`src/rtl/fb_scheduler_if.sv`:
```
// Shadow-buffer loader handshake between the frame-bucket scheduler and the bucket loader.
interface fb_scheduler_if #(
   parameter int unsigned FB_ADDR_WIDTH = 20
);
   logic                     load_req;
   logic [FB_ADDR_WIDTH-1:0] load_addr;
   logic                     load_ack;

   modport master (output load_req, output load_addr, input load_ack);
   modport slave  (input load_req, input load_addr, output load_ack);
endinterface

```
`src/rtl/fb_scheduler.sv`:
```
// Frame-bucket scheduler: counts display rotations, preloads the next bucket into the
// shadow buffer and issues a rotation-aligned swap strobe to the renderer.
module fb_scheduler #(
   parameter int unsigned FB_IDX_WIDTH  = 8,
   parameter int unsigned ROT_CNT_WIDTH = 16,
   parameter int unsigned FB_ADDR_WIDTH = 20,
   parameter int unsigned FB_WORDS      = 4096
) (
   input  logic                     clock,
   input  logic                     reset,
   input  logic                     clock_cycle,
   input  logic [FB_IDX_WIDTH-1:0]  num_fb,
   input  logic [ROT_CNT_WIDTH-1:0] rot_per_fb,
   input  logic                     hold,
   input  logic                     step,
   fb_scheduler_if.master           load,
   output logic                     clock_next_fb,
   output logic [FB_IDX_WIDTH-1:0]  fb_index,
   output logic                     fb_valid,
   output logic                     underrun
);

   localparam int unsigned CNT_EXT_W = ROT_CNT_WIDTH + 1;
   localparam logic [FB_ADDR_WIDTH-1:0] WORDS_STEP = FB_ADDR_WIDTH'(FB_WORDS);

   typedef enum logic [1:0] {S_BOOT, S_READY, S_PRELOAD} state_t;

   state_t                   state, state_d;
   logic                     cycle_prev;
   logic                     boot, boot_d;
   logic                     step_pending, step_pending_d;
   logic [ROT_CNT_WIDTH-1:0] rot_cnt, rot_cnt_d;
   logic [FB_IDX_WIDTH-1:0]  next_idx, next_idx_d;
   logic [FB_ADDR_WIDTH-1:0] next_base, next_base_d;

   logic                     load_req_d;
   logic [FB_ADDR_WIDTH-1:0] load_addr_d;
   logic                     clock_next_fb_d, fb_valid_d, underrun_d;
   logic [FB_IDX_WIDTH-1:0]  fb_index_d;

   logic                     rot_edge, ack, due, swap;
   logic [FB_IDX_WIDTH-1:0]  last_idx;
   logic [ROT_CNT_WIDTH-1:0] dwell;
   logic [CNT_EXT_W-1:0]     cnt_inc;

   // State and all registered outputs
   always_ff @(posedge clock) begin
      if (reset) begin
         state          <= S_BOOT;
         cycle_prev     <= 1'b1;
         boot           <= 1'b0;
         step_pending   <= 1'b0;
         rot_cnt        <= '0;
         next_idx       <= '0;
         next_base      <= '0;
         load.load_req  <= 1'b0;
         load.load_addr <= '0;
         clock_next_fb  <= 1'b0;
         fb_index       <= '0;
         fb_valid       <= 1'b0;
         underrun       <= 1'b0;
      end else begin
         state          <= state_d;
         cycle_prev     <= clock_cycle;
         boot           <= boot_d;
         step_pending   <= step_pending_d;
         rot_cnt        <= rot_cnt_d;
         next_idx       <= next_idx_d;
         next_base      <= next_base_d;
         load.load_req  <= load_req_d;
         load.load_addr <= load_addr_d;
         clock_next_fb  <= clock_next_fb_d;
         fb_index       <= fb_index_d;
         fb_valid       <= fb_valid_d;
         underrun       <= underrun_d;
      end
   end

   // Next-state, swap decision and output values
   always_comb begin
      state_d         = state;
      boot_d          = boot;
      step_pending_d  = step_pending;
      rot_cnt_d       = rot_cnt;
      next_idx_d      = next_idx;
      next_base_d     = next_base;
      clock_next_fb_d = 1'b0;
      underrun_d      = 1'b0;
      fb_index_d      = fb_index;
      fb_valid_d      = fb_valid;

      rot_edge = clock_cycle & ~cycle_prev;
      ack      = load.load_req & load.load_ack;
      last_idx = (num_fb == '0) ? '0 : num_fb - FB_IDX_WIDTH'(1);
      dwell    = (rot_per_fb == '0) ? ROT_CNT_WIDTH'(1) : rot_per_fb;
      cnt_inc  = {1'b0, rot_cnt} + CNT_EXT_W'(1);
      due      = step_pending | (~hold & (cnt_inc >= {1'b0, dwell}));
      swap     = (state == S_READY) & rot_edge & (boot | due);

      case (state)
         S_BOOT: begin
            if (ack) begin
               state_d = S_READY;
               boot_d  = 1'b1;
            end
         end
         S_READY: begin
            if (swap) state_d = S_PRELOAD;
         end
         S_PRELOAD: begin
            if (ack) state_d = S_READY;
         end
         default: state_d = S_BOOT;
      endcase

      if (swap) begin
         clock_next_fb_d = 1'b1;
         fb_index_d      = next_idx;
         fb_valid_d      = 1'b1;
         rot_cnt_d       = '0;
         boot_d          = 1'b0;
         step_pending_d  = 1'b0;
         if (next_idx >= last_idx) begin
            next_idx_d  = '0;
            next_base_d = '0;
         end else begin
            next_idx_d  = next_idx + FB_IDX_WIDTH'(1);
            next_base_d = next_base + WORDS_STEP;
         end
      end else if (rot_edge) begin
         // A due edge with the shadow buffer still loading is reported, not swapped
         if (due & (state != S_READY)) underrun_d = 1'b1;
         if (rot_cnt != '1) rot_cnt_d = rot_cnt + ROT_CNT_WIDTH'(1);
      end

      // A step seen on the swap cycle itself requests the following edge
      if (step) step_pending_d = 1'b1;

      // Request is raised one cycle after entering a loading state, dropped after ack
      load_req_d = (state != S_READY) & ~ack;
      case (state)
         S_BOOT:    load_addr_d = '0;
         S_PRELOAD: load_addr_d = next_base;
         default:   load_addr_d = load.load_addr;
      endcase
   end

endmodule

```
`src/flat_wrapper.sv`:
```
// flat-port wrapper written by rule: the top's interface ports become plain ports
module fb_scheduler_flat 
#(
   parameter int unsigned FB_IDX_WIDTH  = 8,
   parameter int unsigned ROT_CNT_WIDTH = 16,
   parameter int unsigned FB_ADDR_WIDTH = 20,
   parameter int unsigned FB_WORDS      = 4096
)
  (clock, reset, clock_cycle, num_fb, rot_per_fb, hold, step, clock_next_fb, fb_index, fb_valid, underrun, load_load_req, load_load_addr, load_load_ack);
  fb_scheduler_if #(.FB_ADDR_WIDTH(FB_ADDR_WIDTH)) load_i ();
  input  logic clock;
  input  logic reset;
  input  logic clock_cycle;
  input  logic [FB_IDX_WIDTH-1:0] num_fb;
  input  logic [ROT_CNT_WIDTH-1:0] rot_per_fb;
  input  logic hold;
  input  logic step;
  output logic clock_next_fb;
  output logic [FB_IDX_WIDTH-1:0] fb_index;
  output logic fb_valid;
  output logic underrun;
  output wire logic [$bits(load_i.load_req)-1:0] load_load_req;
  output wire logic [$bits(load_i.load_addr)-1:0] load_load_addr;
  input wire logic [$bits(load_i.load_ack)-1:0] load_load_ack;
  assign load_load_req = load_i.load_req;
  assign load_load_addr = load_i.load_addr;
  assign load_i.load_ack = load_load_ack;
  fb_scheduler #(.FB_IDX_WIDTH(FB_IDX_WIDTH), .ROT_CNT_WIDTH(ROT_CNT_WIDTH), .FB_ADDR_WIDTH(FB_ADDR_WIDTH), .FB_WORDS(FB_WORDS)) u_core (.clock(clock), .reset(reset), .clock_cycle(clock_cycle), .num_fb(num_fb), .rot_per_fb(rot_per_fb), .hold(hold), .step(step), .load(load_i), .clock_next_fb(clock_next_fb), .fb_index(fb_index), .fb_valid(fb_valid), .underrun(underrun));
endmodule
```
`config.mk`:
```
export PLATFORM = ihp-sg13g2
export DESIGN_NAME = fb_scheduler_flat
export DESIGN_NICKNAME = d
export VERILOG_FILES = /design/src/rtl/fb_scheduler_if.sv /design/src/rtl/fb_scheduler.sv /design/src/flat_wrapper.sv
export SDC_FILE = /design/constraint.sdc
export NUM_CORES = 1
export LEC_CHECK = 0
export ABC_AREA = 0
export BUFFER_PORTS_ARGS = -buffer_cell sg13g2_buf_2
export CORE_MARGIN = 20
export CORE_UTILIZATION = 32
export CTS_CLUSTER_SIZE = 7
export DETAILED_ROUTE_END_ITERATION = 7
export SYNTH_ARGS = -nofsm -noshare
export SYNTH_HDL_FRONTEND = slang
export SYNTH_SLANG_ARGS = --single-unit
```
`constraint.sdc`:
```
create_clock -name clock -period 5.4 [get_ports clock]
set_input_delay 0.81 -clock clock [delete_from_list [all_inputs] [get_ports clock]]
set_output_delay 0.81 -clock clock [all_outputs]
set_load 0.05 [all_outputs]
```
==> run metrics, run 1 <==
GR Overflow Total=0; #FFs+latches synth=57; crit-path max cell delay=around 0.37 ns; initial antenna violation count=0; antenna-violating nets left=0; Seq/Total Area, Yosys=between 30% and 40%; post-DR wirelength/cell=21.07 microns; Setup CP Type=reg -> reg; # resized after CTS=0; Synth cell types=36; main area contributors after synthesis=dfrbpq_1 35%, buf_8 4.8%, nor3_1 4.7%, o21ai_1 4.3%, a21oi_1 3.5%; clock share of power=between 40% and 50%; Multi-input gate area=3919 sq um; DR pass1 iterations=4; clock-pin slew on the worst setup and hold paths=roughly 0.03 ns; critical path arrival=around 3.2 ns; cell-by-cell trace of the critical path=nand4_1 > or4_1 > a221oi_1 > nand4_1 > a221oi_1 > o21ai_1 > o21ai_1 > buf_1 > buf_1 > buf_1 > buf_1 > buf_1 > a21o_1 > a21oi_1; internal power=around 1.0 mW; DRC Markers=0; FF+latch area=2792 sq um; antenna cells=0; count leader, synth=dfrbpq_1; Mapped Cells=around 550; Worst Hold Margin=~0.29 ns; Comb power frac=5.4%; share of layout cells above drive strength 1=between 10% and 20%; crit path max fanout=8; Synth top area share=~35%; Final HPWL DP=11130 microns; most frequent CP cell=buf_1; synthesized area=7884 sq um; Initial Utilization=33.32%; Yosys top cell by area=dfrbpq_1; DR WL Metal3=6470 microns; drt initial violations=184; clock buffer depth=2; Final Slew Violations=0; final wirelength=about 14000 microns; leakage=952.0 nW; sw power=roughly 0.21 mW; Via Count=3856; Worst-Margin Slew=0.3512 ns; WL Metal2=about 7300 microns; Net Sw Frac=between 10% and 20%; yosys warns=1; total die area=just under 40000 sq um; I/O pins=62; row cnt=40; Worst-Skew Late Latency=0.29 ns; Well Taps=0; outcome=finished, violations left; CTS tree=done; critical-path cell with the highest stage delay=or4_1; root buf cell=buf_8; Die Y=between 150 and 200 microns; CP required=5.56 ns; post-CTS setup buffer count=0; Final setup viols=0; gp weighted congestion=0.5399; Worst Skew=between 0.007 and 0.008 ns; GRT Total Usage=under 10%; VDD IR-drop max=4.091 mV; max layer used=Metal4; relative max-transition margin=85.99%; TritonCTS Buffers=17; post-layout min period=3.032 ns; Setup Total Neg Slack=0 ns; vias in the first global route=~4000; Worst setup EP type=flip-flop; PortBufs=49; Hold Crit Class=reg -> reg; top cells by count, synth=57 x dfrbpq_1, 41 x nor3_1, 37 x o21ai_1; Vias/cell=between 5 and 6; sequential power share=46.0%; largest net degree at the start of global routing=17; H-tree levels=4; RSZ-0062 raised after global routing=no; nets@finish=689; Core ar.=23660 sq um; pwr dens=between 100 and 150 nW/um^2; Startpoint Class=flip-flop; Most used DFF post-synth=dfrbpq_1; pins over their fanout limit=1; synthesis-to-layout area growth=13.65%; first-pass GRT wire length=~23000 microns; fillers=between 1500 and 2000; Die Wd=197.0 microns; FMAX=around 0.33 GHz; Metal4 WL=roughly 220 microns; Avg Cell Area, Syn=roughly 14 sq um; number of clock sinks=57; Max Cap Violations=0; failing checks=fanout limit; Final period util=a little under three fifths; Final Hold Viols=0; cts hold-fix bufs=0
## final cells by class
cell class                      instances  share of cell area (%)
Clock inverter                          7                  0.4253
Sequential cell                        57                   31.17
Multi-Input combinational cell        385                   43.74
Inverter                               36                   2.187
Clock buffer                           17                   8.364
Timing Repair Buffer                   93                   8.526
Tie cell                               69                   5.589
## kinds of logic after synthesis
group	after synthesis	synth area share [%]
buffers and inverters	101	14.68
flip-flops	57	35.42
XOR/XNOR	21	3.867
AO/OA/AOI/OAI	110	14.70
other	2	0.1841
multiplexers	2	0.4833
AND/OR/NAND/NOR	252	30.66
## metal layers
metal   GRT usage (%)  vias up
Metal1              -     2096
Metal2          11.99     1716
Metal3          8.643       44
Metal4              0        0
Metal5              0        -
## flip-flops by register name, indices dropped and copies added (netlist names)
name and flops:
u_core.boot 1, u_core.load.load_req 1, u_core.state 2, u_core.clock_next_fb 1, u_core.fb_index 8, u_core.fb_valid 1
u_core.cycle_prev 1, u_core.step_pending 1, u_core.next_base 8, u_core.load.load_addr 8, u_core.underrun 1, u_core.rot_cnt 16
u_core.next_idx 8
## cells in the final DEF, fill, tap and decap left out, types with 18 or more instances in the layout
master	n
nor3_1	41
buf_1	44
o21ai_1	37
tiehi	57
inv_1	43
nand3_1	19
nand4_1	23
nand2_1	30
buf_2	49
nor2_1	28
a21oi_1	30
dfrbpq_1	57
nand2b_1	27
a21o_1	18
## path summary, 6_finish.rpt
path | from | end | slack [ns] | cells after the start
max | u_core.rot_cnt[0] | u_core.fb_index[7] | 2.37 | 14
min | u_core.fb_valid | u_core.fb_valid | 0.29 | 2
max reg2reg | u_core.rot_cnt[0] | u_core.fb_index[7] | 2.37 | 14
min reg2reg | u_core.fb_valid | u_core.fb_valid | 0.29 | 2
## power groups by stage
stage / registers (mW) / clock network [mW] / logic [mW]
global route: 0.578 / 0.644 / 0.0756
floorplan: 0.583 / 0 / 0.0629
global placement: 0.582 / 0 / 0.0663
detailed placement: 0.582 / 0 / 0.0664
CTS: 0.577 / 0.624 / 0.0666
finish: 0.578 / 0.610 / 0.0672
## worst max-delay path, delay by kind of cell (launching register included)
kind / cells / cell delay, ns
simple gates: 3 / 0.87
flops: 1 / 0.26
buf+inv: 5 / 0.88
compound gates: 6 / 0.89
## metrics by stage
stage	cells	utilization (%)	power, mW	setup slack [ns]	cell area, sq um
finish	664	37.87	1.255	2.368	8960
global route	664	37.87	1.297	2.093	8960
CTS	664	37.87	1.268	2.365	8960
detailed placement	640	34.54	0.6488	2.295	8172
global placement	640	34.54	0.6485	2.317	8172
floorplan	612	-	0.6455	3.108	8370
(Power assumes the default switching activity.)
==> run 2: changes to the inputs <==
clock period = 2.5 ns   (was 5.4 ns; I/O delays follow)
==> run 2 against run 1 <==
The run still ends with fanout limit unresolved. First-iteration DRC count fell by 28%. Sequential power rose by 120%. Register-to-register slack got worse by 2.1 ns. Fmax rose by 34%. Largest power group unchanged.
==> run metrics, run 2 (synthesis results as in run 1) <==
R2R Path End=u_core.fb_index[0]; TritonCTS Buffers=17 (unchanged); relative max-transition margin=89.65% (+3.7 points); Final HPWL DP=11280 microns (+1.3%); cell-by-cell trace of the critical path=nand4_1 > buf_2 > or4_1 > buf_1 > o21ai_1 > nand4_1 > a221oi_1 > o21ai_1 > o21ai_1 > buf_2 > buf_1 > buf_1 > nand3_1 > a21oi_1; Die Wd=197.0 microns (unchanged); CP required=2.66 ns (-2.90 ns); share of layout cells above drive strength 1=11.27% (+0.43 points); largest net degree at the start of global routing=17 (unchanged); GRT Total Usage=5.064% (-0.0075 points); antenna-violating nets left=0 (unchanged); DR WL Metal3=6324 microns (-2.3%); r2r startpoint=u_core.rot_cnt[0]; Worst setup EP type=flip-flop; root buf cell=buf_8; antenna cells=0 (unchanged); I/O pins=62 (unchanged); Hold Crit Depth=2 (unchanged); most frequent cells in the layout=58 x buf_1, 57 x dfrbpq_1, 57 x tiehi; cts hold-fix bufs=0 (unchanged); leakage=940.6 nW (-1.2%); VDD IR-drop max=4.825 mV (+18%); Final period util=90.20% (+34 points); outcome=finished, violations left; Well Taps=0 (unchanged); crit path max fanout=8 (unchanged); post-CTS setup buffer count=0 (unchanged); vias in the first global route=3935 (-2.8%); Worst-Margin Slew=0.2595 ns (-0.09172 ns); Hold Crit Class=in -> reg; Core ar.=23660 sq um (unchanged); clock buffer depth=2 (unchanged); design area=9106 sq um (+1.6%); sequential power share=45.8% (-0.2 points); Setup Total Neg Slack=0 ns (unchanged); number of clock sinks=57 (unchanged); CTS tree=done; Final Slew Violations=0 (unchanged); post-layout min period=2.255 ns (-0.7767 ns); pre-CTS WS=0.1370 ns (-2.158 ns); most flop-heavy register=u_core.rot_cnt; initial antenna violation count=0 (unchanged); max reg flops=16 (unchanged); commonest non-fill, non-tap cell in the layout=buf_1; internal power=2.257 mW (+120%); Vias/cell=5.596 (-3.6%); nets@finish=708 (+2.8%); PnR worst setup slack=0.2451 ns (-2.123 ns); post-DR wirelength/cell=21.00 microns (-0.34%); Die Y=197.0 microns (unchanged); row cnt=40 (unchanged); DR pass1 iterations=4 (unchanged); WL Metal2=7890 microns (+8.0%); Worst Hold Margin=0.2555 ns (-0.03360 ns); Startpoint Class=flip-flop; final core occ=38.49% (+0.62 points); pins over their fanout limit=1 (unchanged); clock share of power=48.6% (about the same); # resized after CTS=0 (unchanged); Final Hold Viols=0 (unchanged); Initial Utilization=33.32% (unchanged); Via Count=3822 (-0.88%); synthesis-to-layout area growth=15.51%; GR Overflow Total=0 (unchanged); total die area=38790 sq um (unchanged); RSZ-0062 raised after global routing=no; Max Cap Violations=0 (unchanged); failing checks=fanout limit; Setup CP Type=reg -> reg; hold endpoint=u_core.next_idx[0]; hold path start=reset; PortBufs=49 (unchanged); final wirelength=14340 microns (+2.5%); Worst-Skew Late Latency=0.30 ns (about the same); DRC Markers=0 (unchanged); clock-pin slew on the worst setup and hold paths=0.03 ns (about the same); H-tree levels=4 (unchanged); Net Sw Frac=17.00% (+0.23 points); fillers=1568 (+0.064%); gp weighted congestion=0.5273 (-2.3%); dpl cell area=8274 sq um (+1.2%); critical-path cell with the highest stage delay=or4_1; Metal4 WL=128 microns (-41%); r2r setup slk=0.25 ns (-2.12 ns); sw power=0.4625 mW (+120%); critical path arrival=2.42 ns (-0.78 ns); pwr dens=298.7 nW/um^2 (+110%); crit-path max cell delay=0.22 ns (-0.15 ns); Final setup viols=0 (unchanged); Worst Skew=0.01013 ns (+0.002910 ns); first-pass GRT wire length=23170 microns (-0.71%); Comb power frac=5.6% (+0.2 points); Worst R2R Path Depth=14 (unchanged); FMAX=0.4435 GHz (+34%); drt initial violations=133 (-28%)
run 2: cell count changes in the layout (fill, tap and decap cells not counted):
| cell | before | now |
|---|---|---|
| buf_2 | 49 | 54 |
| buf_1 | 44 | 58 |
run 2: worst max path at each step:
stage / from / end
3_3_place_gp: u_core.rot_cnt[8] / u_core.fb_index[4]
6_report: u_core.rot_cnt[0] / u_core.fb_index[0]
5_1_grt: u_core.rot_cnt[0] / u_core.fb_index[3]
4_1_cts: u_core.rot_cnt[3] / u_core.fb_index[0]
3_5_place_dp: u_core.rot_cnt[3] / u_core.fb_index[0]
2_1_floorplan: u_core.rot_cnt[2] / u_core.rot_cnt[10]
run 2: final cells by class:
type / count / area (sq um) / share of cell area, %
multi-input cells: 385 / 3919 / 43.04
flip-flops and latches: 57 / 2792 / 30.66
repair buffers: 112 / 910.8 / 10.00
clock buffers: 17 / 749.3 / 8.229
tie cells: 69 / 500.8 / 5.499
inverters: 36 / 196.0 / 2.152
clock inverters: 7 / 38.10 / 0.4184
run 2: critical path: cells and delay by family, from the launching register on:
family,cells,cell delay (ns)
flip-flops,1,0.18
AND/OR/NAND/NOR,4,0.56
AO/OA/AOI/OAI,5,0.67
buffers and inverters,5,0.71
run 2: metal layers:
layer | up-vias | part of all wire, % | track usage, %
Metal5 | - | 0 | 0
Metal4 | 0 | 0.89 | 0
Metal3 | 34 | 44 | 8.271
Metal2 | 1659 | 55 | 12.44
Metal1 | 2129 | - | -
run 2: stage by stage:
step	cells	total power, mW
after floorplan	612	1.394
after global placement	653	1.404
after detailed placement	653	1.405
after CTS	677	2.745
after global routing	683	2.808
final	683	2.720
run 2: power by group through the flow:
| stage | logic (mW) | registers (mW) | clock network (mW) |
|---|---|---|---|
| CTS | 0.150 | 1.24 | 1.35 |
| global route | 0.170 | 1.24 | 1.39 |
| finish | 0.152 | 1.25 | 1.32 |
| detailed placement | 0.149 | 1.26 | 0 |
| global placement | 0.149 | 1.26 | 0 |
| floorplan | 0.136 | 1.26 | 0 |
==> run 3: changes to the inputs <==
GPL_TIMING_DRIVEN = 0   (was not set)
==> run 3 against run 2 <==
The flow still finishes with violations (fanout limit). Hold slack worse by 0.0086 ns. Final area is 11% higher. Core utilization is 4.4 points higher. Power is 3.3% higher. Clock-buffer cell count stayed put. Wire length is 22% higher. Worst setup slack worse by 0.098 ns. Register-to-register slack worse by 0.098 ns. Fmax is 4.2% lower. Critical path type unchanged. Critical endpoint is now u_core.next_base[18]. Largest cell class unchanged. Highest routed layer unchanged.
==> run metrics, run 3 (synthesis results as in run 1) <==
Worst-Skew Late Latency=0.29 ns (about the same); Vias/cell=5.779 (+3.3%); H-tree levels=4 (unchanged); Startpoint Class=flip-flop; Core ar.=23660 sq um (unchanged); number of clock sinks=57 (unchanged); cts hold-fix bufs=0 (unchanged); clock-pin slew on the worst setup and hold paths=0.03 ns (about the same); critical path arrival=2.51 ns (+0.09 ns); Final period util=94.14% (+3.9 points); drt initial violations=206 (+55%); Initial Utilization=33.32% (unchanged); first-pass GRT wire length=27310 microns (+18%); most frequent CP cell=buf_2; pins over their fanout limit=1 (unchanged); nets@finish=752 (+6.2%); largest net degree at the start of global routing=17 (unchanged); final wirelength=17450 microns (+22%); root buf cell=buf_8; Metal4 WL=514 microns (+300%); CP required=2.65 ns (about the same); most flop-heavy register=u_core.rot_cnt; vias in the first global route=4313 (+9.6%); design area=10150 sq um (+11%); cell-by-cell trace of the critical path=buf_2 > buf_4 > nand4_1 > nor4_2 > buf_8 > buf_8 > and2_1 > o21ai_1 > a221oi_1 > nor3_2 > nor2_2 > buf_2 > buf_2 > buf_2 > buf_2 > nand4_1 > o21ai_1; Hold Crit Class=in -> reg; GRT Total Usage=6.022% (+0.96 points); row cnt=40 (unchanged); post-route insts no fill=727 (+6.4%); failing checks=fanout limit; outcome=finished, violations left; PortBufs=46 (-6.1%); WL Metal2=9704 microns (+23%); post-layout min period=2.353 ns (+0.09849 ns); VDD IR-drop max=8.949 mV (+85%); GR Overflow Total=0 (unchanged); FMAX=0.4249 GHz (-4.2%); DR pass1 iterations=5 (+1); DRC Markers=0 (unchanged); Max Cap Violations=0 (unchanged); commonest non-fill, non-tap cell in the layout=buf_1; Worst Hold Margin=0.2468 ns (-0.008631 ns); post-DR wirelength/cell=24.00 microns (+14%); DR WL Metal3=7229 microns (+14%); antenna cells=0 (unchanged); Final Hold Viols=0 (unchanged); placed cells=691 (+5.8%); clock buffer depth=2 (unchanged); Well Taps=0 (unchanged); synthesis-to-layout area growth=28.75%; relative max-transition margin=90.37% (+0.72 points); crit path max fanout=8 (unchanged); critical-path cell with the highest stage delay=a221oi_1; I/O pins=62 (unchanged); gp weighted congestion=0.5318 (+0.85%); Final HPWL DP=13580 microns (+20%); initial antenna violation count=0 (unchanged); Worst Skew=0.005058 ns (-0.005075 ns); Power Total=2.810 mW (+3.3%); Final setup viols=0 (unchanged); max reg flops=16 (unchanged); Worst-Margin Slew=0.2414 ns (-0.01815 ns); Setup CP Type=reg -> reg; CTS tree=done; Final Slew Violations=0 (unchanged); Die Y=197.0 microns (unchanged); leakage=911.8 nW (-3.1%); dpl cell area=9027 sq um (+9.1%); TritonCTS Buffers=17 (unchanged); fillers=1464 (-6.6%); most frequent cells in the layout=63 x buf_1, 58 x buf_2, 57 x tiehi; Worst setup EP type=flip-flop; Via Count=4201 (+9.9%); crit-path max cell delay=0.22 ns (about the same); pwr dens=276.9 nW/um^2 (-7.3%); share of layout cells above drive strength 1=17.06% (+5.8 points); Die Wd=197.0 microns (unchanged); antenna-violating nets left=0 (unchanged); Setup Total Neg Slack=0 ns (unchanged); total die area=38790 sq um (unchanged)
==> run 3: cell count changes in the layout (fill, tap and decap cells not counted), sizes merged <==
cell | previous run | this run
buf | 129 | 173
==> run 3: worst max-delay path, delay by kind of cell (launching register included) <==
kind	cells	cell delay [ns]
buffers and inverters	8	0.86
DFF	1	0.17
AOI/OAI and AO/OA	3	0.37
and+or+nand+nor	6	0.81
==> run 3: worst paths after layout <==
path,slack [ns],depth (start not counted),from,to
worst max-delay path,0.15,17,u_core.rot_cnt[12],u_core.next_base[18]
worst min-delay path,0.25,3,step,u_core.step_pending
worst max register to register,0.15,17,u_core.rot_cnt[12],u_core.next_base[18]
worst min register to register,0.30,2,u_core.fb_valid,u_core.fb_valid
==> run 3: through the flow <==
stage	worst slack, ns	utilization [%]
after floorplan	0.5397	-
after global routing	-0.03168	42.90
after CTS	0.02874	41.93
final	0.1466	42.90
after detailed placement	-0.4745	38.15
after global placement	0.3048	37.14
==> run 3: per-layer routing <==
layer,share of wire [%],global-route usage (%),vias up
Metal2,56,15.53,1879
Metal1,-,-,2224
Metal3,41,9.183,98
Metal5,0,0,-
Metal4,2.9,0.1027,0
==> run 3: timing repair <==
item | CTS | global route
gates resized for setup | 20 | 28
endpoints found under the hold margin | 0 | 0
pin swaps | 10 | 16
setup buffers | 5 | 8
setup endpoints to repair | 43 | 36
==> run 3: cell type report <==
class / instances / area (sq um) / area share [%]
multi-input combinational: 385 / 3952 / 38.93
sequential: 57 / 2798 / 27.57
timing repair buffer: 92 / 968.9 / 9.546
buffer: 64 / 947.1 / 9.331
clock buffer: 17 / 749.3 / 7.383
tie: 69 / 500.8 / 4.934
inverter: 36 / 196.0 / 1.931
clock inverter: 7 / 38.10 / 0.3754
==> run 3: report_power, final <==
group | total (mW) | internal, mW | switching (mW)
Clock | 1.33 | 0.964 | 0.370
Combinational | 0.230 | 0.107 | 0.123
Sequential | 1.25 | 1.24 | 0.00298
